**src/rtl/ex_mem_stage.sv**
```systemverilog
// EX/MEM pipeline stage: operand select, ALU, branch compare and the EX/MEM register (falling-edge capture).
// Define EX_FWD_EN to compile in EX/MEM and MEM/WB operand forwarding; the forwarding ports exist in both builds.
module ex_mem_stage (
  input  logic        clk,
  input  logic        rst_n,
  input  logic [31:0] read_data_1_IDEX,
  input  logic [31:0] read_data_2_IDEX,
  input  logic [31:0] immgen_IDEX,
  input  logic [31:0] pc_IDEX,
  input  logic [3:0]  Alu_sel_IDEX,
  input  logic        Asel_IDEX,
  input  logic        Bsel_IDEX,
  input  logic        BrUn_IDEX,
  input  logic        MemRW_IDEX,
  input  logic        regWen_IDEX,
  input  logic [1:0]  WBsel_IDEX,
  input  logic [4:0]  rd_IDEX,
  input  logic [4:0]  rs1_IDEX,
  input  logic [4:0]  rs2_IDEX,
  input  logic [31:0] wb_data_MEMWB,
  input  logic [4:0]  rd_MEMWB,
  input  logic        regWen_MEMWB,
  input  logic        flush_EX,
  output logic        BrEq,
  output logic        BrLt,
  output logic [31:0] alu_EXMEM,
  output logic [31:0] store_data_EXMEM,
  output logic [31:0] pc_plus4_EXMEM,
  output logic [4:0]  rd_EXMEM,
  output logic [1:0]  WBsel_EXMEM,
  output logic        MemRW_EXMEM,
  output logic        regWen_EXMEM
);

  logic [31:0] fwd_a;
  logic [31:0] fwd_b;
  logic [31:0] op_a;
  logic [31:0] op_b;
  logic [31:0] alu_result;
  logic [4:0]  shamt;

`ifdef EX_FWD_EN
  logic        exmem_fwd_ok;
  logic        memwb_fwd_ok;
  logic [31:0] exmem_val;

  // Loads sitting in EX/MEM are never forwarded; upstream stalls for load-use.
  always_comb begin
    exmem_fwd_ok = regWen_EXMEM && (rd_EXMEM != 5'd0) &&
                   ((WBsel_EXMEM == 2'b01) || (WBsel_EXMEM == 2'b10));
    memwb_fwd_ok = regWen_MEMWB && (rd_MEMWB != 5'd0);
    exmem_val    = (WBsel_EXMEM == 2'b10) ? pc_plus4_EXMEM : alu_EXMEM;
    fwd_a        = read_data_1_IDEX;
    fwd_b        = read_data_2_IDEX;
    if (exmem_fwd_ok && (rd_EXMEM == rs1_IDEX))
      fwd_a = exmem_val;
    else if (memwb_fwd_ok && (rd_MEMWB == rs1_IDEX))
      fwd_a = wb_data_MEMWB;
    if (exmem_fwd_ok && (rd_EXMEM == rs2_IDEX))
      fwd_b = exmem_val;
    else if (memwb_fwd_ok && (rd_MEMWB == rs2_IDEX))
      fwd_b = wb_data_MEMWB;
  end
`else
  logic unused_fwd_inputs;

  assign fwd_a = read_data_1_IDEX;
  assign fwd_b = read_data_2_IDEX;
  assign unused_fwd_inputs = ^{rs1_IDEX, rs2_IDEX, wb_data_MEMWB, rd_MEMWB, regWen_MEMWB};
`endif

  assign op_a  = Asel_IDEX ? pc_IDEX : fwd_a;
  assign op_b  = Bsel_IDEX ? immgen_IDEX : fwd_b;
  assign shamt = op_b[4:0];

  // Branch compare always looks at the register operands, never at pc/imm.
  assign BrEq = (fwd_a == fwd_b);
  assign BrLt = BrUn_IDEX ? (fwd_a < fwd_b) : ($signed(fwd_a) < $signed(fwd_b));

  always_comb begin
    alu_result = 32'd0;
    case (Alu_sel_IDEX)
      4'd0:    alu_result = op_a + op_b;
      4'd1:    alu_result = op_a - op_b;
      4'd2:    alu_result = op_a << shamt;
      4'd3:    alu_result = {31'd0, $signed(op_a) < $signed(op_b)};
      4'd4:    alu_result = {31'd0, op_a < op_b};
      4'd5:    alu_result = op_a ^ op_b;
      4'd6:    alu_result = op_a >> shamt;
      4'd7:    alu_result = $signed(op_a) >>> shamt;
      4'd8:    alu_result = op_a | op_b;
      4'd9:    alu_result = op_a & op_b;
      4'd10:   alu_result = op_b;
      default: alu_result = 32'd0;
    endcase
  end

  // A flushed instruction keeps its data but loses every side effect, leaving an ALU-writeback bubble.
  always_ff @(negedge clk or negedge rst_n) begin
    if (!rst_n) begin
      alu_EXMEM        <= 32'd0;
      store_data_EXMEM <= 32'd0;
      pc_plus4_EXMEM   <= 32'd0;
      rd_EXMEM         <= 5'd0;
      WBsel_EXMEM      <= 2'b00;
      MemRW_EXMEM      <= 1'b0;
      regWen_EXMEM     <= 1'b0;
    end else begin
      alu_EXMEM        <= alu_result;
      store_data_EXMEM <= fwd_b;
      pc_plus4_EXMEM   <= pc_IDEX + 32'd4;
      if (flush_EX) begin
        rd_EXMEM     <= 5'd0;
        WBsel_EXMEM  <= 2'b01;
        MemRW_EXMEM  <= 1'b0;
        regWen_EXMEM <= 1'b0;
      end else begin
        rd_EXMEM     <= rd_IDEX;
        WBsel_EXMEM  <= WBsel_IDEX;
        MemRW_EXMEM  <= MemRW_IDEX;
        regWen_EXMEM <= regWen_IDEX;
      end
    end
  end

endmodule

```
**config.mk**
```make
export PLATFORM = ihp-sg13g2
export DESIGN_NAME = ex_mem_stage
export DESIGN_NICKNAME = d
export VERILOG_FILES = /design/src/rtl/ex_mem_stage.sv
export SDC_FILE = /design/constraint.sdc
export NUM_CORES = 1
export LEC_CHECK = 0
export BUFFER_PORTS_ARGS = -buffer_cell sg13g2_buf_4
export CAP_MARGIN = 10
export CELL_PAD_IN_SITES_DETAIL_PLACEMENT = 0
export CELL_PAD_IN_SITES_GLOBAL_PLACEMENT = 2
export CORE_ASPECT_RATIO = 0.5
export CORE_MARGIN = 22
export CORE_UTILIZATION = 38
export DETAILED_ROUTE_END_ITERATION = 6
export MAX_ROUTING_LAYER = Metal4
export PLACE_DENSITY_LB_ADDON = 0.1
export SLEW_MARGIN = 40
export SYNTH_ARGS = -nofsm -noshare
export SYNTH_HDL_FRONTEND = slang
export SYNTH_SLANG_ARGS = --single-unit
```
**constraint.sdc**
```tcl
create_clock -name clk -period 6.3 [get_ports clk]
set_input_delay 1.575 -clock clk [delete_from_list [all_inputs] [get_ports clk]]
set_output_delay 1.575 -clock clk [all_outputs]
set_load 0.01 [all_outputs]
```
==> results.py, run 1 <==
metrics = {
    "outcome": {
        "status": "finished with violations",
        "violations": "max-fanout violations, negative setup slack",
    },
    "power_and_ir_drop": {
        "power_switching_share": 0.332,
        "internal_power_mw": 1.99,
        "p_comb_frac": 0.416,
        "p_per_area_nw_per_um2": 83.1,
        "p_clk_frac": 0.260,
        "p_leak_nw": 1840,
        "p_seq_frac": 0.324,
        "peakVddDrop_uv": 4700,
        "power_switching_mw": 0.988,
    },
    "critical_path": {
        "critical_path_class": "in -> reg",
        "worst_path_max_delay_cell": "mux2_2",
        "end_kind": "flip-flop",
        "worstPathRequired_ns": 3.26,
        "cp-start-kind": "input port",
        "cp.arrival_ns": 4.05,
        "crit_fanout": 6,
        "cpPeakStageDelay_ns": 0.25,
        "crit_path_frequent_cell": "buf_1",
    },
    "logic_synthesis": {
        "avgSynthCellArea_sq_um": 12.3,
        "yosysTopAreaCellShare": 0.217,
        "synthSimpleGateAreaFrac": 0.250,
        "netlist_area_sq_um": 23700,
        "yosys-mux-area-fraction": 0.121,
        "synth_warnings": 1,
        "synth_nets": 2126,
        "yosysTopAreaCell": "dfrbpq_1",
        "yosysSeqAreaShare": 0.217,
        "synthTopCellsByArea": "dfrbpq_1 22%, mux2_1 12%, a21oi_1 8.8%",
        "synthFlopType": "dfrbpq_1",
        "synth_xor_area_frac": 0.0637,
        "synth-compound-area-share": 0.238,
        "yosysUniqueCellTypes": 40,
        "ys_seq_elements": 105,
        "syn_inst": 1931,
        "synth_comb_area_leader": "simple AND/OR/NAND/NOR gates",
    },
    "sta": {
        "slew_violations": 0,
        "setup_slack_ns": -0.790,
        "drv_fanout": 1,
        "setup_tns_ns": -16.52,
        "timing.hold.ws_ns": 3.41,
        "setup_viol": 37,
        "rsz0062_at_grt": "true",
        "worst_pin_slew_ns": 0.336,
        "finalHoldViolCount": 0,
        "relSlewSlack": 0.866,
    },
    "hold_path": {
        "min_path_type": "in -> out",
    },
    "clock_network": {
        "clockBufferDepth": 2,
        "root_buffer": "buf_16",
        "path_clk_slew_ns": 0.03,
        "postCtsHoldBufs": 0,
        "cts_inserted_buffers": 17,
        "cts_tree": "done",
        "numClockSinks": 105,
        "cts_max_level": 4,
    },
    "die": {
        "n_tap_cell": 0,
        "dieArea_sq_um": 87600,
        "dieHeight_um": 221,
        "coreArea_sq_um": 61300,
        "fp-row-count": 46,
        "dieWidth_um": 397,
        "start_util": 0.386,
        "io_pins": 302,
    },
    "route": {
        "totalWireLength_um": 96300,
        "wl_per_cell_um": 32.4,
        "ant_nets": 0,
        "vias_per_cell": 5.82,
        "first_iter_violations": 819,
        "num_vias": 17300,
        "drc": 0,
        "first_pass_iters": 5,
    },
    "placed_design": {
        "place_congestion": 0.771,
        "numPortBuffers": 253,
        "post-dp-hpwl_um": 80400,
    },
    "layout": {
        "layout_commonest_cell": "buf_1",
        "area_delta_synth_final_pct": 51.1,
        "final_net_count": 3165,
        "layout_common_cells": "693 x buf_1, 273 x buf_4, 183 x o21ai_1",
        "diodes": 0,
        "layout-drive-gt1-share": 0.224,
    },
    "grt": {
        "grt_use_total": 0.192,
        "grt_max_degree": 17,
        "grt_pass1_vias": 17500,
        "antenna_found_initial": 0,
        "grt_pass1_wl_um": 135000,
        "gr-total-overflow": 0,
    },
    "flow_run": {
        "cap_violations": 0,
    },
}
timing repair:
action,in CTS,in global routing
setup buffers,105,50
gates resized for setup,211,84
pin swaps,96,75
cloned,0,0
setup endpoints to repair,39,39
worst max-delay path, delay by kind of cell:
kind	cells	cell delay, ns
AO/OA/AOI/OAI	3	0.27
AND/OR/NAND/NOR	2	0.10
XOR/XNOR	2	0.25
multiplexers	1	0.25
buffers and inverters	21	1.58
synthesized netlist by cell type, types with 51 or more instances:
library cell,number
a21oi_1,229
nor2_1,195
o21ai_1,183
nand2_1,181
buf_1,156
mux2_1,153
dfrbpq_1,105
nor2b_1,82
a221oi_1,63
inv_1,61
xnor2_1,59
nand3_1,54
buf_2,51
cell families after synthesis:
group,count (synthesis)
simple gates,705
compound gates,558
buf+inv,303
mux,156
flops,105
xor+xnor,104
per-stage QoR:
step | area [sq um] | setup slack [ns] | utilization | power, mW | std cells
after floorplan | 24600 | -0.751 | - | 1.65 | 1931
after global placement | 31900 | -1.15 | 0.520 | 2.12 | 2744
after CTS | 35300 | -0.681 | 0.575 | 2.90 | 2959
after detailed placement | 31900 | -1.17 | 0.520 | 2.12 | 2744
after global routing | 35800 | -0.882 | 0.583 | 3.12 | 2975
final | 35800 | -0.790 | 0.583 | 2.98 | 2975
power groups by stage:
stage,clock (mW),sequential [mW],combinational [mW]
6_report,0.774,0.964,1.24
5_1_grt,0.837,0.966,1.32
4_1_cts,0.769,0.964,1.17
3_5_place_dp,0.0717,0.969,1.08
3_3_place_gp,0.0717,0.968,1.08
2_1_floorplan,0.0717,0.979,0.598
registers in the layout (all words and copies together), names as in the netlist:
name / count
rd_EXMEM: 5
WBsel_EXMEM: 2
pc_plus4_EXMEM: 32
alu_EXMEM: 32
MemRW_EXMEM: 1
store_data_EXMEM: 32
regWen_EXMEM: 1
final cells by class:
class	instances	area (sq um)
Timing Repair Buffer	1158	12300
Clock inverter	112	610
Fill cell	3632	25600
Inverter	60	345
Clock buffer	17	771
Multi-Input combinational cell	1523	16600
Sequential cell	105	5140
final timing paths:
check | startpoint | end | slack (ns) | cells past startpoint
max | Asel_IDEX | alu_EXMEM[5] | -0.79 | 29
min | BrUn_IDEX | BrLt | 3.41 | 4
max in group asynchronous | rst_n | pc_plus4_EXMEM[6] | 1.04 | 3
min in group asynchronous | rst_n | alu_EXMEM[2] | 4.78 | 1
metal layers:
layer	vias to the layer above	GRT usage	wire, um
Metal1	8818	-	-
Metal5	-	-	0
Metal4	0	0.00225	3110
Metal2	7955	0.265	39600
Metal3	543	0.284	53600
No activity file was read; power rests on OpenSTA's default activity.
==> run 2, diff against run 1 <==
Settings changed: ABC_AREA from default to 1, CAP_MARGIN 10 to 20, CORE_UTILIZATION 38 to 35.
==> run 2 against run 1 <==
The run still ends with max-fanout violations, negative setup slack unresolved. Combinational power fell by 13%. Synthesized cell count grew 7.4%. Utilization is 0.11 points lower. Synthesized area fell by 8.4%. Via count increased by 6.3%. Sequential power is essentially flat. Largest cell class unchanged.
==> results.py, run 2 <==
metrics = {
    "outcome": {
        "status": "finished with violations",
        "violations": "max-fanout violations, negative setup slack",
    },
    "clock_network": {
        "path_clk_slew_ns": 0.05,
        "numClockSinks": 105,
        "clockBufferDepth": 2,
        "cts_tree": "done",
        "root_buffer": "buf_16",
        "cts_inserted_buffers": 17,
        "postCtsHoldBufs": 0,
        "cts_max_level": 4,
    },
    "layout": {
        "regArea_sq_um": 5140,
        "reg_top3": "alu_EXMEM (32), pc_plus4_EXMEM (32), store_data_EXMEM (32)",
        "fin_cells": 3426,
        "fillers": 3765,
        "final_net_count": 3616,
        "multi_input_area_sq_um": 14300,
        "area_delta_synth_final_pct": 64.2,
        "layout-drive-gt1-share": 0.197,
        "layout_commonest_cell": "buf_1",
        "diodes": 0,
        "layout_common_cells": "896 x buf_1, 405 x inv_1, 338 x nand2_1",
    },
    "die": {
        "fp-row-count": 46,
        "dieHeight_um": 220,
        "dieArea_sq_um": 87200,
        "coreArea_sq_um": 61200,
        "io_pins": 302,
        "n_tap_cell": 0,
        "dieWidth_um": 396,
        "start_util": 0.355,
    },
    "placed_design": {
        "numPortBuffers": 253,
        "dp_slack_ns": -1.33,
        "post-dp-hpwl_um": 74900,
        "place_congestion": 0.766,
        "dp_cells": 3105,
    },
    "power_and_ir_drop": {
        "p_seq_frac": 0.341,
        "peakVddDrop_uv": 3540,
        "p_leak_nw": 1800,
        "p_per_area_nw_per_um2": 79.2,
        "power_switching_share": 0.330,
        "p_clk_frac": 0.275,
        "internal_power_mw": 1.89,
        "power_switching_mw": 0.932,
        "p_comb_frac": 0.384,
    },
    "sta": {
        "setup_tns_ns": -40.73,
        "finalHoldViolCount": 0,
        "rsz0062_at_grt": "true",
        "setup_slack_ns": -1.42,
        "slew_violations": 0,
        "relSlewSlack": 0.848,
        "worst_pin_slew_ns": 0.381,
        "setup_viol": 39,
        "drv_fanout": 1,
    },
    "critical_path": {
        "critical_path_class": "in -> reg",
        "end_kind": "flip-flop",
        "cp-start-kind": "input port",
        "worstPathRequired_ns": 3.28,
        "cpPeakStageDelay_ns": 0.14,
        "crit_fanout": 8,
        "crit_path_frequent_cell": "buf_1",
        "worst_path_max_delay_cell": "nand2b_1",
        "cp.arrival_ns": 4.70,
    },
    "logic_synthesis": {
        "synth_commonest_cells": "390 x nand2_1, 309 x inv_1, 261 x nor2_1",
        "yosysSeqAreaShare": 0.237,
        "yosysTopAreaCell": "dfrbpq_1",
        "synth_nets": 2268,
        "netlist_area_sq_um": 21700,
        "yosysUniqueCellTypes": 37,
        "ys_seq_elements": 105,
        "syn_inst": 2073,
        "yosys.cell_count.top_type": "nand2_1",
        "avgSynthCellArea_sq_um": 10.5,
        "synthTopCellsByArea": "dfrbpq_1 24%, nand2_1 13%, nor2_1 8.7%",
        "synth_warnings": 1,
        "synthFlopType": "dfrbpq_1",
        "yosysTopAreaCellShare": 0.237,
    },
    "grt": {
        "grt_pass1_wl_um": 138000,
        "antenna_found_initial": 0,
        "gr-total-overflow": 0,
        "grt_use_total": 0.193,
        "grt_pass1_vias": 18900,
        "grt_max_degree": 17,
    },
    "flow_run": {
        "cap_violations": 0,
    },
    "route": {
        "vias_per_cell": 5.37,
        "totalWireLength_um": 93400,
        "first_iter_violations": 1311,
        "wl_per_cell_um": 27.3,
        "drc": 0,
        "num_vias": 18400,
        "first_pass_iters": 6,
        "ant_nets": 0,
    },
    "hold_path": {
        "min_path_type": "in -> out",
    },
}
==> run 2: critical path: cells and delay by family <==
kind | cells | cell delay (ns)
AO/OA/AOI/OAI | 5 | 0.52
AND/OR/NAND/NOR | 5 | 0.49
buffers and inverters | 27 | 2.09
==> run 2: worst paths after layout <==
check / depth (start not counted) / start / end
hold / removal: 4 / BrUn_IDEX / BrLt
setup / recovery: 37 / Asel_IDEX / alu_EXMEM[2]
max in group asynchronous: 3 / rst_n / alu_EXMEM[3]
min in group asynchronous: 2 / rst_n / pc_plus4_EXMEM[1]
==> run 2: through the flow <==
step	total power, mW	hold slack, ns	util	area (sq um)
final	2.82	3.42	0.582	35600
after global routing	2.99	3.45	0.582	35600
after CTS	2.75	3.42	0.577	35300
after detailed placement	1.96	3.42	0.514	31400
after global placement	1.95	3.42	0.514	31400
after floorplan	1.46	3.27	-	21800
==> run 2: metal layers <==
layer   vias up  global-route usage  wire length, um
Metal4        0              0.0195             6470
Metal5        -                   -                0
Metal1     9485                   -                -
Metal2     8118               0.295            40700
Metal3      807               0.249            46200
==> run 2: timing repair <==
action / CTS / global route
setup endpoints to repair: 40 / 40
setup buffers: 336 / 59
pin swaps: 44 / 71
resized for setup: 114 / 144
cloned: 0 / 0
==> run 2: area by class of cell <==
| type | instances | area share |
|---|---|---|
| timing repair buffer | 1325 | 0.364 |
| sequential | 105 | 0.144 |
| multi-input combinational | 1548 | 0.401 |
| clock buffer | 17 | 0.0216 |
| clock inverter | 112 | 0.0171 |
| inverter | 319 | 0.0515 |
==> run 2: power by group through the flow <==
| stage | registers, mW | logic, mW | clock network, mW |
|---|---|---|---|
| after detailed placement | 0.968 | 0.920 | 0.0717 |
| after global placement | 0.967 | 0.916 | 0.0717 |
| after global routing | 0.965 | 1.18 | 0.845 |
| final | 0.963 | 1.08 | 0.776 |
| after floorplan | 0.978 | 0.410 | 0.0717 |
| after CTS | 0.963 | 1.02 | 0.771 |
==> run 2: cells by family after synthesis <==
group / after synthesis / share of synthesized area
AO/OA/AOI/OAI: 494 / 0.225
XOR/XNOR: 33 / 0.0221
buffers and inverters: 420 / 0.126
flip-flops: 105 / 0.237
multiplexers: 12 / 0.0100
AND/OR/NAND/NOR: 1009 / 0.380
